## config.mk

```make
export PLATFORM = ihp-sg13g2
export DESIGN_NAME = motion_executor
export DESIGN_NICKNAME = d
export VERILOG_FILES = /design/src/rtl/motion_pkg.sv /design/src/rtl/motion_duration_counter.sv /design/src/rtl/motion_executor.sv
export SDC_FILE = /design/constraint.sdc
export NUM_CORES = 1
export LEC_CHECK = 0
export BUFFER_PORTS_ARGS = -buffer_cell sg13g2_buf_2
export CAP_MARGIN = 20
export CELL_PAD_IN_SITES_DETAIL_PLACEMENT = 1
export CELL_PAD_IN_SITES_GLOBAL_PLACEMENT = 2
export CORE_MARGIN = 20
export CORE_UTILIZATION = 40
export CTS_CLUSTER_DIAMETER = 50
export DETAILED_ROUTE_END_ITERATION = 10
export PLACE_DENSITY_LB_ADDON = 0.3
export SLEW_MARGIN = 10
export SYNTH_ARGS = -nofsm -noshare
export SYNTH_HDL_FRONTEND = slang
export SYNTH_SLANG_ARGS = --single-unit
```

## constraint.sdc

```tcl
create_clock -name clk -period 1.95 [get_ports clk]
set_input_delay 0 -clock clk [delete_from_list [all_inputs] [get_ports clk]]
set_output_delay 0 -clock clk [all_outputs]
set_load 0.02 [all_outputs]
```

## src/rtl/motion_pkg.sv

```systemverilog
// rtl/motion_pkg.sv - shared encodings, defaults and load-count helper for motion_executor
package motion_pkg;

  localparam int CNT_W              = 16;
  localparam int TICKS_PER_UNIT_DEF = 16;
  localparam int TICKS_PER_DEG_DEF  = 4;

  typedef enum logic [1:0] {
    ST_IDLE = 2'd0,
    ST_RUN  = 2'd1,
    ST_DONE = 2'd2
  } state_e;

  localparam logic CMD_STRAIGHT = 1'b0;
  localparam logic CMD_TURN     = 1'b1;
  localparam logic DIR_FWD      = 1'b0;
  localparam logic DIR_REV      = 1'b1;
  localparam logic DIR_LEFT     = 1'b0;
  localparam logic DIR_RIGHT    = 1'b1;

  // Tick budget for a command: straight uses all 8 angle bits, turns drop the curve flag.
  function automatic logic [CNT_W-1:0] load_count(input logic       cmd_type,
                                                  input logic [7:0] angle,
                                                  input logic [7:0] tpu,
                                                  input logic [7:0] tpd);
    logic [CNT_W-1:0] mag;
    logic [CNT_W-1:0] scale;
    if (cmd_type == CMD_TURN) begin
      mag   = {9'd0, angle[6:0]};
      scale = {8'd0, tpd};
    end else begin
      mag   = {8'd0, angle};
      scale = {8'd0, tpu};
    end
    return mag * scale;
  endfunction

endpackage

```

## src/rtl/motion_duration_counter.sv

```systemverilog
// rtl/motion_duration_counter.sv - tick-duration down counter with load, clear and zero flag
import motion_pkg::*;

module motion_duration_counter (
  input  logic             clk,
  input  logic             rst_n,
  input  logic             clr_i,
  input  logic             load_i,
  input  logic [CNT_W-1:0] load_val_i,
  input  logic             dec_i,
  output logic             zero_o
);

  logic [CNT_W-1:0] count_q;
  logic [CNT_W-1:0] count_d;

  // Clear wins over load, load wins over decrement; never wrap below zero.
  always_comb begin
    count_d = count_q;
    if (clr_i) begin
      count_d = '0;
    end else if (load_i) begin
      count_d = load_val_i;
    end else if (dec_i && (count_q != '0)) begin
      count_d = count_q - CNT_W'(1);
    end
  end

  // Count register.
  always_ff @(posedge clk or negedge rst_n) begin
    if (!rst_n) begin
      count_q <= '0;
    end else begin
      count_q <= count_d;
    end
  end

  assign zero_o = (count_q == '0);

endmodule

```

## src/rtl/motion_executor.sv

```systemverilog
// rtl/motion_executor.sv - wheel motion sequencer; MOTION_EXECUTOR_BUMP_STOP_EN adds bump-stop input
import motion_pkg::*;

module motion_executor #(
  parameter int TICKS_PER_UNIT = TICKS_PER_UNIT_DEF,
  parameter int TICKS_PER_DEG  = TICKS_PER_DEG_DEF
) (
  input  logic       clk,
  input  logic       rst_n,
  input  logic       cmd_valid,
  output logic       cmd_ready,
  input  logic       command_type,
  input  logic       direction,
  input  logic [7:0] angle,
  input  logic       tick,
  input  logic       abort,
`ifdef MOTION_EXECUTOR_BUMP_STOP_EN
  input  logic       bump,
`endif
  output logic       left_en,
  output logic       right_en,
  output logic       left_rev,
  output logic       right_rev,
  output logic       busy,
  output logic       done,
  output logic       aborted
);

  localparam logic [7:0] TPU8 = 8'(TICKS_PER_UNIT);
  localparam logic [7:0] TPD8 = 8'(TICKS_PER_DEG);

  state_e           state_q;
  state_e           state_d;
  logic             cmd_type_q;
  logic             dir_q;
  logic             curve_q;
  logic             aborted_q;
  logic             accept;
  logic             abort_go;
  logic             stop_req;
  logic             cnt_load;
  logic             cnt_clr;
  logic             cnt_dec;
  logic             cnt_zero;
  logic [CNT_W-1:0] load_val;

  assign load_val = load_count(command_type, angle, TPU8, TPD8);

`ifdef MOTION_EXECUTOR_BUMP_STOP_EN
  assign stop_req = abort |
                    (bump && (cmd_type_q == CMD_STRAIGHT) && (dir_q == DIR_FWD));
`else
  assign stop_req = abort;
`endif

  motion_duration_counter u_cnt (
    .clk        (clk),
    .rst_n      (rst_n),
    .clr_i      (cnt_clr),
    .load_i     (cnt_load),
    .load_val_i (load_val),
    .dec_i      (cnt_dec),
    .zero_o     (cnt_zero)
  );

  // Next-state and counter control; stop requests outrank counter expiry.
  always_comb begin
    state_d  = state_q;
    accept   = 1'b0;
    abort_go = 1'b0;
    cnt_load = 1'b0;
    cnt_clr  = 1'b0;
    cnt_dec  = 1'b0;
    case (state_q)
      ST_IDLE: begin
        if (cmd_valid) begin
          accept   = 1'b1;
          cnt_load = 1'b1;
          state_d  = (load_val == '0) ? ST_DONE : ST_RUN;
        end
      end
      ST_RUN: begin
        cnt_dec = tick;
        if (stop_req) begin
          abort_go = 1'b1;
          cnt_clr  = 1'b1;
          state_d  = ST_IDLE;
        end else if (cnt_zero) begin
          state_d = ST_DONE;
        end
      end
      ST_DONE: begin
        state_d = ST_IDLE;
      end
      default: begin
        state_d = ST_IDLE;
      end
    endcase
  end

  // State register.
  always_ff @(posedge clk or negedge rst_n) begin
    if (!rst_n) begin
      state_q <= ST_IDLE;
    end else begin
      state_q <= state_d;
    end
  end

  // Latch the command fields that shape the wheels; the magnitude lives in the counter.
  always_ff @(posedge clk or negedge rst_n) begin
    if (!rst_n) begin
      cmd_type_q <= 1'b0;
      dir_q      <= 1'b0;
      curve_q    <= 1'b0;
    end else if (accept) begin
      cmd_type_q <= command_type;
      dir_q      <= direction;
      curve_q    <= angle[7];
    end
  end

  // One-cycle abort pulse, raised in the first IDLE cycle after a stop.
  always_ff @(posedge clk or negedge rst_n) begin
    if (!rst_n) begin
      aborted_q <= 1'b0;
    end else begin
      aborted_q <= abort_go;
    end
  end

  // Wheel drive decoded from the latched command, live only in RUN.
  always_comb begin
    left_en   = 1'b0;
    right_en  = 1'b0;
    left_rev  = 1'b0;
    right_rev = 1'b0;
    if (state_q == ST_RUN) begin
      if (cmd_type_q == CMD_STRAIGHT) begin
        left_en   = 1'b1;
        right_en  = 1'b1;
        left_rev  = dir_q;
        right_rev = dir_q;
      end else if (curve_q) begin
        left_en  = (dir_q == DIR_RIGHT);
        right_en = (dir_q == DIR_LEFT);
      end else begin
        left_en   = 1'b1;
        right_en  = 1'b1;
        left_rev  = (dir_q == DIR_LEFT);
        right_rev = (dir_q == DIR_RIGHT);
      end
    end
  end

  assign cmd_ready = (state_q == ST_IDLE);
  assign busy      = (state_q == ST_RUN) || (state_q == ST_DONE);
  assign done      = (state_q == ST_DONE);
  assign aborted   = aborted_q;

endmodule

```

Yosys cells after proc, flatten, opt, wreduce, memory -nomap -nowiden

Index checks and enable logic that the tools add are counted.

$add $sub $neg: 1
Bitwise gates (word level): 1
Multiplexer cells: 27
Reduce and logical (&&, ||, !) cells: 8
Eq/ne operators: 4
Multipliers: 1

Operators with widths:

| cell                    | number |
|---|---|
| $mux W16                | 3 |
| $logic_not A16 Y1       | 2 |
| $mux W1                 | 17 |
| $mul A8 B16 Y16         | 1 |
| $reduce_bool A16 Y1     | 1 |
| $sub A16 B1 Y16 const B | 1 |
| $mux W2                 | 4 |
| $mux W8                 | 1 |
| $mux W5                 | 1 |
| $pmux W2 S2             | 1 |
| $ne A3 B3 Y1 const B    | 1 |
| $reduce_bool A3 Y1      | 1 |
| $eq A2 B1 Y1 const B    | 1 |
| $eq A2 B2 Y1 const B    | 1 |
| $logic_not A2 Y1        | 1 |
| $ne A2 B2 Y1 const B    | 1 |
| $reduce_and A2 Y1       | 1 |
| $logic_and A1 B1 Y1     | 1 |
| $logic_or A1 B1 Y1      | 1 |
| $not A1 Y1              | 1 |

Word-level logic and storage cells: 48
Input port bits: 15
Output and inout bits: 8
Register bits: 22

Longest topological paths before layout

Gate-level depths: netlist (run 1).

Depth in word-level cells: 6
Mapped depth: 8

By module

From an unflattened synthesis (run 1), not the netlist that was laid out.

Cells, all modules: 171
Area total of the unflattened synthesis: 2601.7 um^2

By module, submodules not included:

| module                  | times used | area each (um^2) | cells each | sequential area each (um^2) |
|---|---|---|---|---|
| motion_duration_counter | 1          | 1837.9           | 125        | 783.8 |
| motion_executor         | 1          | 763.9            | 46         | 293.9 |

Worst setup path after synthesis (run 1)

Ideal clock, no wire load.

Path kind: flip-flop to flip-flop
From: reg u_cnt.count_q[0]
To: reg u_cnt.count_q[8]
Required time: 1824 ps
Buffers on the path: 3
Arrival time: 1098 ps
Period minus slack after synthesis: 1225 ps
Stages on the path, launching flop included: 9
Path slack: 725 ps
Cells stage by stage: dfrbpq_1 or4_1 buf_4 or2_1 buf_4 o21ai_1 buf_4 a221oi_1 nand3b_1

Cells in the longest elaborated chain, start to end: 4

RTL lines:

| what                     | line                          | source |
|---|---|---|
| start: declaration       | motion_duration_counter.sv:14 | `logic [CNT_W-1:0] count_q;` |
| start signal: assignment | motion_duration_counter.sv:34 | `count_q <= count_d;` |
| $sub A16 B1 Y16          | motion_duration_counter.sv:25 | `count_d = count_q - CNT_W'(1);` |
| $mux W16                 | motion_duration_counter.sv:24 | `end else if (dec_i && (count_q != '0)) begin` |
| $mux W16                 | motion_duration_counter.sv:22 | `end else if (load_i) begin` |
| $mux W16                 | motion_duration_counter.sv:20 | `if (clr_i) begin` |

Several ways; a longest one is shown, not always the timed one. The select of a mux whose other input is x is not followed.
A chain may end at the register's enable or synchronous reset.

Final worst setup path (run 1)

From: reg u_cnt.count_q[8]
To: reg u_cnt.count_q[10]

The elaborated chain is that of the path after synthesis.

==> results by group, run 1 <==
Setup path
  – Worst r2r dst: u_cnt.count_q[10]$_DFFE_PN0P_
  – CP startpoint kind: register
  – Crit path kind: register to register
  – CP Capture Type: register
  – Reg2reg start: u_cnt.count_q[8]$_DFFE_PN0P_
  – Req. time, crit path: just over 2000 ps
  – Path depth of the worst reg2reg path: 6
  – Setup slack, reg-to-reg: between 300 and 400 ps
  – Worst Path Max Fanout: 7
  – Worst EP arrival: roughly 1700 ps

Timing
  – Worst-margin pin slew: 354 ps
  – Pins over their fanout limit: 0
  – Max_slew headroom: 85.9%
  – Final worst path period share: a little over four fifths
  – Fin crit period: roughly 1600 ps
  – Fmax: between 600 and 700 MHz
  – Max Clock Skew: slightly above 8 ps
  – Max-slew violation count: 0
  – Endpoints failing hold: 0
  – Setup_tns: 0 ps
  – WHS: roughly 4.4 ps
  – # setup viols final: 0
  – RSZ-0062 raised after global routing: false

Logic synthesis
  – Count leader, synth: dfrbpq_1
  – Syn nets: around 180
  – Yosys cell types: 27
  – Share of the yosys chip area belonging to registers: around 42%
  – Synthesized flop and latch total: 22
  – Most frequent cells after synthesis: dfrbpq_1, o21ai_1, a21oi_1
  – Post-Syn Area per Cell: ~16 µm²
  – Top_reg_cell synth: dfrbpq_1
  – Yosys warns: 1
  – Yosys top cell by area: dfrbpq_1
  – Share of the synthesized area in the top cell type: 41.5%
  – Largest cells by area after synthesis: dfrbpq_1, o21ai_1, mux2_1
  – Cell area after synthesis: roughly 0.0026 mm²
  – Mapped Cells: ~170

Floorplan
  – I/O Pins: 23
  – Die Width: ~120 µm
  – # Taps: 0
  – Core area: ~0.0061 mm²
  – Initial Utilization: roughly 43%
  – Die area: between 0.01 and 0.015 mm²
  – Row cnt: 20
  – Die height: between 100 and 150 µm

Place
  – Placed insts: just under 200
  – DP Area: approximately 0.0028 mm²
  – GP Congestion: roughly 0.50
  – DP Wirelength: 4900 µm
  – PortBufs: 22

Route
  – Routed wl Metal3: approximately 2400 µm
  – Via density: 6.84
  – 1st-pass router iterations: 4
  – # DRC: 0
  – DRT iter0 DRCs: 93
  – Metal4 wire len: between 150 and 200 µm
  – Metal2 Wirelength: between 3000 and 4000 µm
  – Routed Antenna Nets: 0
  – Wire length per cell: roughly 30 µm
  – Vias: between 1000 and 1500
  – Routed wire length: 6110 µm

Clocking
  – Postcts setup bufs: 0
  – Max H-tree Level: 2
  – Post_cts resized: 0
  – Clock transition at path regs: ~50 ps
  – CTS Buf Count: 5
  – Clock buffer depth: 2
  – Clk sinks: 22
  – Root buffer cell: buf_4
  – Clock Latency Late Sink: about 200 ps
  – CTS tree: done

Global routing
  – Metal3 usage: 8.46%
  – First-pass GRT wire length: just under 10000 µm
  – Gr usage total: approximately 6.2%
  – Routing usage on Metal4: less than 1%
  – Largest net degree at the start of global routing: 9
  – Number of global-route vias before repair: roughly 1400
  – GRT Residual Overflow: 0
  – Initial antenna violation count: 0
  – GR Util Metal2: 17.2%
  – Global routing's busiest layer: Metal2

Power and ir drop
  – Pwr dens: between 600 and 700 mW/mm²
  – Switch Pwr: 0.585 mW
  – Sw frac: 32.8%
  – Logic gate share of total power: between 30 and 40%
  – Cell internal pwr: 1.20 mW
  – Leakage: roughly 190 nW
  – Total power: 1.78 mW
  – Clock power frac: about 11%
  – Seq pwr share: 50.9%
  – Max rail drop VDD: between 4000 and 5000 µV

Flow run
  – MaxCap Viol Count: 0

Layout
  – Area of the multi-input gates: around 0.0014 mm²
  – Ant. Diodes: 0
  – Fraction of layout cells with a size suffix above 1: 14.4%
  – Fillers: about 450
  – Area Overhead vs Synth: 11.7%
  – Final cell count without fillers: about 200
  – Seq. cell area: ~0.0011 mm²
  – Nets@finish: 217
  – Final Instance Area: about 0.0029 mm²

Hold path
  – Hold crit path type: primary input to register
  – Hold endpoint: u_cnt.count_q[2]$_DFFE_PN0P_
  – Hold path cells: 2
  – Hold Path Origin: abort

Outcome
  – Status: complete, no violations
-- cells in the final DEF (no fill, tap or decap) --
cell type,instances
dlygate4sd3_1,2
a21oi_1,12
nor3_1,10
buf_1,12
nor4_2,2
buf_2,22
nand4_1,2
nor4_1,3
and3_1,1
mux2_1,10
dfrbpq_1,22
o21ai_1,21
buf_4,5
and2_1,11
inv_1,7
nand2b_1,4
or4_1,5
nand3b_1,6
xor2_1,2
or2_1,4
nor2_1,9
a21o_1,2
or3_1,2
a221oi_1,4
nand3_1,9
nand2_1,8
nor2b_1,5
-- worst max-delay path by stage --
stage,startpoint,end,depth (start not counted)
after floorplan,u_cnt.count_q[0]$_DFFE_PN0P_,u_cnt.count_q[8]$_DFFE_PN0P_,8
after global placement,u_cnt.count_q[12]$_DFFE_PN0P_,u_cnt.count_q[7]$_DFFE_PN0P_,6
after detailed placement,u_cnt.count_q[12]$_DFFE_PN0P_,u_cnt.count_q[10]$_DFFE_PN0P_,6
after CTS,u_cnt.count_q[12]$_DFFE_PN0P_,u_cnt.count_q[10]$_DFFE_PN0P_,6
after global routing,u_cnt.count_q[12]$_DFFE_PN0P_,u_cnt.count_q[10]$_DFFE_PN0P_,6
final,u_cnt.count_q[8]$_DFFE_PN0P_,u_cnt.count_q[10]$_DFFE_PN0P_,6
-- final cells by class --
cell class | count | area share (%)
Timing Repair Buffer | 36 | 11.0
Clock buffer | 5 | 2.50
Clock inverter | 2 | 0.375
Inverter | 5 | 0.939
Multi-Input combinational cell | 132 | 48.0
Sequential cell | 22 | 37.2
-- cell families (layout without fill, tap and decap cells) --
family,count (synthesis),after routing,synth area share (%)
AND/OR/NAND/NOR,81,81,30.8
XOR/XNOR,2,2,1.12
AO/OA/AOI/OAI,39,39,14.8
flip-flops,22,22,41.5
multiplexers,10,10,6.99
buffers and inverters,13,48,4.83
-- critical path, stage by stage, from the launching register on --
cell and delay (ps):
dfrbpq_1 240, nor4_2 200, nand3b_1 280, o21ai_1 380, buf_1 210, and2_1 130, o21ai_1 70
-- stage by stage --
step,setup slack [ps],utilization (%)
final,315,47.8
after global routing,208,47.8
after CTS,329,47.6
after detailed placement,335,45.9
after global placement,453,45.9
after floorplan,725,-
-- power groups by stage --
stage	Combinational, mW	Clock [mW]	Sequential [mW]
final	0.674	0.203	0.907
after global routing	0.736	0.227	0.919
after CTS	0.675	0.207	0.904
after detailed placement	0.669	0	0.912
after floorplan	0.511	0	0.896
after global placement	0.649	0	0.906
-- per-layer routing --
layer | share of wire, % | vias up
Metal5 | 0 | -
Metal4 | 2.5 | 0
Metal3 | 39 | 35
Metal2 | 59 | 654
Metal1 | - | 693
-- registers in the layout (all words and copies together) (netlist names) --
signal / cells
aborted: 1
cmd_type_q: 1
state_q: 2
curve_q: 1
dir_q: 1
u_cnt.count_q: 16
-- what timing repair did --
item / 4_1_cts / 5_1_grt
endpoints found under the setup margin: 0 / 0
hold buffers: 1 / 1
endpoints found under the hold margin: 1 / 2
Note: power is estimated with default switching activity, not from simulation.
==> run 2, diff against run 1 <==
Settings changed: CORE_UTILIZATION 40 to 34.
Clock period 1.95 ns to 1.46 ns, I/O delays scaled along.
==> run 2 against run 1 <==
  * Sequential power is 33% higher
  * Critical path depth stayed put
  * Clock skew is 4.0 ps lower
  * Highest routed layer unchanged
==> results by group, run 2 (synthesis results as in run 1) <==
Setup path
  – WP depth: 6
  – Crit path kind: register to register
  – Req. time, crit path: roughly 1500 ps
  – Reg2reg start: u_cnt.count_q[0]$_DFFE_PN0P_
  – Path depth of the worst reg2reg path: 6
  – CP Capture Type: register
  – Worst Path Max Fanout: 5
  – Worst r2r dst: u_cnt.count_q[2]$_DFFE_PN0P_
  – CP delay by family, top: simple AND/OR/NAND/NOR gates
  – CP startpoint kind: register
  – Worst EP arrival: 1380 ps
  – Setup slack, reg-to-reg: 140 ps
  – CP Cell Sequence: or4_1, or2_1, buf_1, o21ai_1, xor2_1, a221oi_1
  – Max stage delay cell, worst path: or4_1
  – Buf/Inv on CP: 1
  – Worst path max stage delay: 270 ps

Route
  – Routed wire length: roughly 5900 µm
  – # DRC: 0
  – Via density: ~6.6
  – Vias: between 1000 and 1500
  – Wire length per cell: between 20 and 30 µm
  – Routed Antenna Nets: 0
  – DRT iter0 DRCs: 76
  – 1st-pass router iterations: 4

Global routing
  – First-pass GRT wire length: approximately 9000 µm
  – Initial antenna violation count: 0
  – Number of global-route vias before repair: between 1000 and 1500
  – Gr usage total: around 5.2%
  – Largest net degree at the start of global routing: 9
  – GRT Residual Overflow: 0

Timing
  – Endpoints failing hold: 0
  – Setup_tns: 0 ps
  – Worst-margin pin slew: 271 ps
  – # setup viols final: 0
  – Fin crit period: 1320 ps
  – Fmax: 756 MHz
  – Setup WS post-layout: roughly 140 ps
  – RSZ-0062 raised after global routing: false
  – Pins over their fanout limit: 0
  – Final worst path period share: between 90 and 100%
  – Max Clock Skew: between 4 and 5 ps
  – Max-slew violation count: 0
  – Max_slew headroom: around nine tenths

Power and ir drop
  – Pwr dens: between 800 and 900 mW/mm²
  – Seq pwr share: between 40% and 50%
  – Sw frac: about 33%
  – Logic gate share of total power: about two fifths
  – Switch Pwr: 0.791 mW
  – Clock power frac: between 10% and 20%
  – Leakage: about 260 nW
  – Max rail drop VDD: roughly 5300 µV
  – Cell internal pwr: 1.63 mW

Place
  – GP Congestion: 0.550
  – Dpl ws: between 50 and 60 ps
  – DP Wirelength: around 4700 µm
  – PortBufs: 22

Hold path
  – Hold path cells: 2
  – Hold Path Origin: angle[7]
  – Hold endpoint: curve_q$_DFFE_PN0P_
  – Hold crit path type: primary input to register

Clocking
  – Clock transition at path regs: roughly 40 ps
  – Post_cts resized: 0
  – Root buffer cell: buf_4
  – CTS tree: done
  – Max H-tree Level: 2
  – Clk sinks: 22
  – CTS Buf Count: 5
  – Clock buffer depth: 2
  – Clock Latency Late Sink: ~190 ps

Floorplan
  – I/O Pins: 23
  – Die Width: ~130 µm
  – Core area: about 0.0072 mm²
  – Die height: about 130 µm
  – Die area: roughly 0.016 mm²
  – Row cnt: 22
  – Initial Utilization: 35.9%
  – # Taps: 0

Layout
  – Fraction of layout cells with a size suffix above 1: approximately 14%
  – Top reg by flops: u_cnt.count_q
  – Ant. Diodes: 0
  – Area Overhead vs Synth: 13.8%
  – Commonest non-fill, non-tap cell in the layout: buf_2
  – Commonest non-fill, non-tap cells in the layout: buf_2, dfrbpq_1, o21ai_1, buf_1, a21oi_1
  – Top Registers: u_cnt.count_q: 16 flops, state_q: 2 flops
  – Final core occ: approximately 41%
  – Nets@finish: 224
  – Max reg flops: 16

Flow run
  – MaxCap Viol Count: 0

Outcome
  – Status: complete, no violations
==> run 2: cell count changes in the layout (fill, tap and decap cells not counted), sizes merged <==
cell	delta
buf	+7
==> run 2: how the worst max path moves through the flow <==
stage / to / from / slack (ps)
after floorplan: u_cnt.count_q[8]$_DFFE_PN0P_ / u_cnt.count_q[0]$_DFFE_PN0P_ / 240
after global placement: u_cnt.count_q[7]$_DFFE_PN0P_ / u_cnt.count_q[0]$_DFFE_PN0P_ / 130
after detailed placement: u_cnt.count_q[7]$_DFFE_PN0P_ / u_cnt.count_q[0]$_DFFE_PN0P_ / 50
after CTS: u_cnt.count_q[7]$_DFFE_PN0P_ / u_cnt.count_q[0]$_DFFE_PN0P_ / 60
after global routing: u_cnt.count_q[2]$_DFFE_PN0P_ / u_cnt.count_q[0]$_DFFE_PN0P_ / 5
final: u_cnt.count_q[2]$_DFFE_PN0P_ / u_cnt.count_q[0]$_DFFE_PN0P_ / 140
==> run 2: layer usage <==
layer	vias up	track usage (%)	routed length (µm)
Metal1	711	-	-
Metal2	662	13.0	3220
Metal3	12	8.23	2590
Metal4	0	0	50
Metal5	-	0	0
==> run 2: layout make-up <==
class                   count  area [µm²]
fillers                   531        4270
flip-flops and latches     22        1080
clock inverters             2        10.9
inverters                   5        27.2
multi-input cells         132        1390
repair buffers             43         372
clock buffers               5        72.6
==> run 2: worst reg2reg max path: stages (launching register included) <==
cell	delay, ps
dfrbpq_1	210
or4_1	270
or2_1	140
buf_1	130
o21ai_1	190
xor2_1	120
a221oi_1	140
==> run 2: metrics by stage <==
step | instance area, µm² | hold WS, ps | total power [mW] | std cells
after floorplan | 2590 | 81.3 | 1.88 | 167
after global placement | 2820 | 195 | 2.13 | 198
after global routing | 2950 | 8.58 | 2.57 | 209
final | 2950 | 15.6 | 2.42 | 209
after CTS | 2920 | 5.01 | 2.42 | 206
after detailed placement | 2820 | 199 | 2.14 | 198
==> run 2: power by group through the flow <==
stage | logic [mW] | clock network, mW | registers, mW
final | 0.947 | 0.265 | 1.21
after global routing | 1.05 | 0.299 | 1.22
after CTS | 0.935 | 0.275 | 1.21
after detailed placement | 0.927 | 0 | 1.22
after global placement | 0.923 | 0 | 1.21
after floorplan | 0.682 | 0 | 1.20
==> run 2: repair_timing <==
item,4_1_cts,5_1_grt
setup buffers,0,2
hold endpoints to repair,1,1
hold buffers,1,1
endpoints found under the setup margin,0,3
==> run 3, diff against run 2 <==
Settings changed: BUFFER_PORTS_ARGS -buffer_cell sg13g2_buf_2 to not set, CORE_UTILIZATION 34 to 37, DONT_BUFFER_PORTS set to 1.
==> run 3 against run 2 <==
  * Utilization increased by 2.2 points
  * Hold slack got worse by 12 ps
  * Flip-flop and latch count stayed put
  * Worst setup slack lost 27 ps
  * Clock skew rose by 4.1 ps
  * Critical path depth stayed put
  * Via count hardly changed
  * Sequential power about the same
  * Critical path type unchanged
==> results by group, run 3 (synthesis results as in run 1) <==
Power and ir drop
  – Leakage: approximately 230 nW
  – Pwr dens: roughly 840 mW/mm²
  – Switch Pwr: ~0.8 mW
  – Seq pwr share: about half
  – Clock power frac: about 11%
  – Sw frac: 33.5%
  – Logic gate share of total power: between 30% and 40%
  – Max rail drop VDD: about 7300 µV
  – Cell internal pwr: 1.60 mW

Route
  – Routed wire length: 6170 µm
  – Wire length per cell: approximately 32 µm
  – Vias: around 1400
  – # DRC: 0
  – DRT iter0 DRCs: 77
  – Routed Antenna Nets: 0
  – 1st-pass router iterations: 4
  – Via density: a little over 7

Timing
  – Final worst path period share: 92.5%
  – Max_slew headroom: between 80% and 90%
  – Pins over their fanout limit: 0
  – RSZ-0062 raised after global routing: false
  – Endpoints failing hold: 0
  – Worst-margin pin slew: around 310 ps
  – Fin crit period: ~1400 ps
  – Setup WS post-layout: around 110 ps
  – Setup_tns: 0 ps
  – Fmax: around 740 MHz
  – Max Clock Skew: around 8.3 ps
  – Max-slew violation count: 0
  – # setup viols final: 0

Setup path
  – Worst Path Max Fanout: 5
  – Setup slack, reg-to-reg: 110 ps
  – Buf/Inv on CP: 1
  – CP startpoint kind: register
  – CP delay by family, top: simple AND/OR/NAND/NOR gates
  – Worst EP arrival: 1400 ps
  – CP Capture Type: register
  – Worst path max stage delay: 280 ps
  – Req. time, crit path: between 1500 and 2000 ps
  – Path depth of the worst reg2reg path: 6
  – CP Cell Sequence: or4_1, or2_1, buf_1, o21ai_1, xor2_1, a221oi_1
  – WP depth: 6
  – Crit path kind: register to register
  – Max stage delay cell, worst path: or4_1

Place
  – Dpl ws: ~77 ps
  – DP Area: 0.00261 mm²
  – DP Wirelength: about 4500 µm
  – PortBufs: 0
  – GP Congestion: 0.535

Clocking
  – Clock Latency Late Sink: about 190 ps
  – CTS tree: done
  – Root buffer cell: buf_4
  – Max H-tree Level: 2
  – Clock transition at path regs: 50 ps
  – Clock buffer depth: 2
  – CTS Buf Count: 5
  – Clk sinks: 22

Global routing
  – First-pass GRT wire length: 9450 µm
  – Largest net degree at the start of global routing: 23
  – Initial antenna violation count: 0
  – GR Util Metal2: between 10% and 20%
  – GRT Residual Overflow: 0
  – Routing usage on Metal4: 0.578%
  – Number of global-route vias before repair: 1464
  – Metal3 usage: under 10%
  – Gr usage total: about 5.4%
  – Global routing's busiest layer: Metal2

Floorplan
  – # Taps: 0
  – Die height: around 120 µm
  – Row cnt: 21
  – Initial Utilization: between 30% and 40%
  – Die Width: 124 µm
  – I/O Pins: 23
  – Core area: ~0.0066 mm²
  – Die area: approximately 0.015 mm²

Hold path
  – Hold crit path type: primary input to register
  – Hold path cells: 3

Layout
  – Nets@finish: 210
  – Commonest non-fill, non-tap cell in the layout: dfrbpq_1
  – Area Overhead vs Synth: 10.1%
  – Commonest non-fill, non-tap cells in the layout: dfrbpq_1, o21ai_1, buf_1, a21oi_1, and2_1
  – Fraction of layout cells with a size suffix above 1: about 4.6%
  – Fillers: 470
  – Final Instance Area: around 0.0029 mm²
  – Area of the multi-input gates: about 0.0014 mm²
  – Max reg flops: 16
  – Top reg by flops: u_cnt.count_q
  – Seq. cell area: around 0.0011 mm²
  – Top Registers: u_cnt.count_q: 16 flops, state_q: 2 flops
  – Ant. Diodes: 0

Outcome
  – Status: complete, no violations

Flow run
  – MaxCap Viol Count: 0
[run 3: cell count changes in the layout (fill, tap and decap cells not counted)]
| cell | previous run | this run |
|---|---|---|
| buf_1 | 18 | 20 |
| buf_2 | 23 | 2 |
| dlygate4sd3_1 | 2 | 7 |
[run 3: worst paths after layout]
kind                                            endpoint                           from
setup / recovery            u_cnt.count_q[2]$_DFFE_PN0P_   u_cnt.count_q[0]$_DFFE_PN0P_
hold / removal              u_cnt.count_q[9]$_DFFE_PN0P_                       angle[5]
setup reg to reg            u_cnt.count_q[2]$_DFFE_PN0P_   u_cnt.count_q[0]$_DFFE_PN0P_
hold reg to reg            u_cnt.count_q[11]$_DFFE_PN0P_  u_cnt.count_q[11]$_DFFE_PN0P_
max in group asynchronous  u_cnt.count_q[11]$_DFFE_PN0P_                          rst_n
min in group asynchronous   u_cnt.count_q[5]$_DFFE_PN0P_                          rst_n
[run 3: metrics by stage]
step	hold WS [ps]	utilization, %	cells	power, mW
floorplan	81.3	-	167	1.88
global placement	89.3	39.3	174	2.07
detailed placement	93.2	39.3	174	2.08
CTS	0.00162	42.3	188	2.38
global route	5.02	43.1	195	2.53
finish	3.89	43.1	195	2.40
[run 3: repair_timing]
action | in CTS | in global routing
endpoints found under the setup margin | 0 | 11
hold buffers | 7 | 0
resized for setup | 0 | 0
setup buffers | 0 | 3
endpoints found under the hold margin | 28 | 0
[run 3: layer usage]
metal	part of all wire [%]	wire [µm]
Metal3	42	2620
Metal5	0	0
Metal2	54	3310
Metal4	3.9	242
[run 3: area by class of cell]
| cell class | count | area share [%] |
|---|---|---|
| sequential | 22 | 37.7 |
| clock buffer | 5 | 2.54 |
| inverter | 5 | 0.952 |
| multi-input combinational | 132 | 48.7 |
| timing repair buffer | 29 | 9.71 |
| clock inverter | 2 | 0.381 |
[run 3: tightest hold or removal path, cell delays in order]
cell,delay [ps]
nand2b_1,30
mux2_1,90
o21ai_1,50
[run 3: power groups by stage]
stage,clock network (mW),logic [mW],registers [mW]
CTS,0.280,0.892,1.21
floorplan,0,0.682,1.20
global placement,0,0.852,1.22
detailed placement,0,0.861,1.22
finish,0.274,0.917,1.21
global route,0.303,1.00,1.23
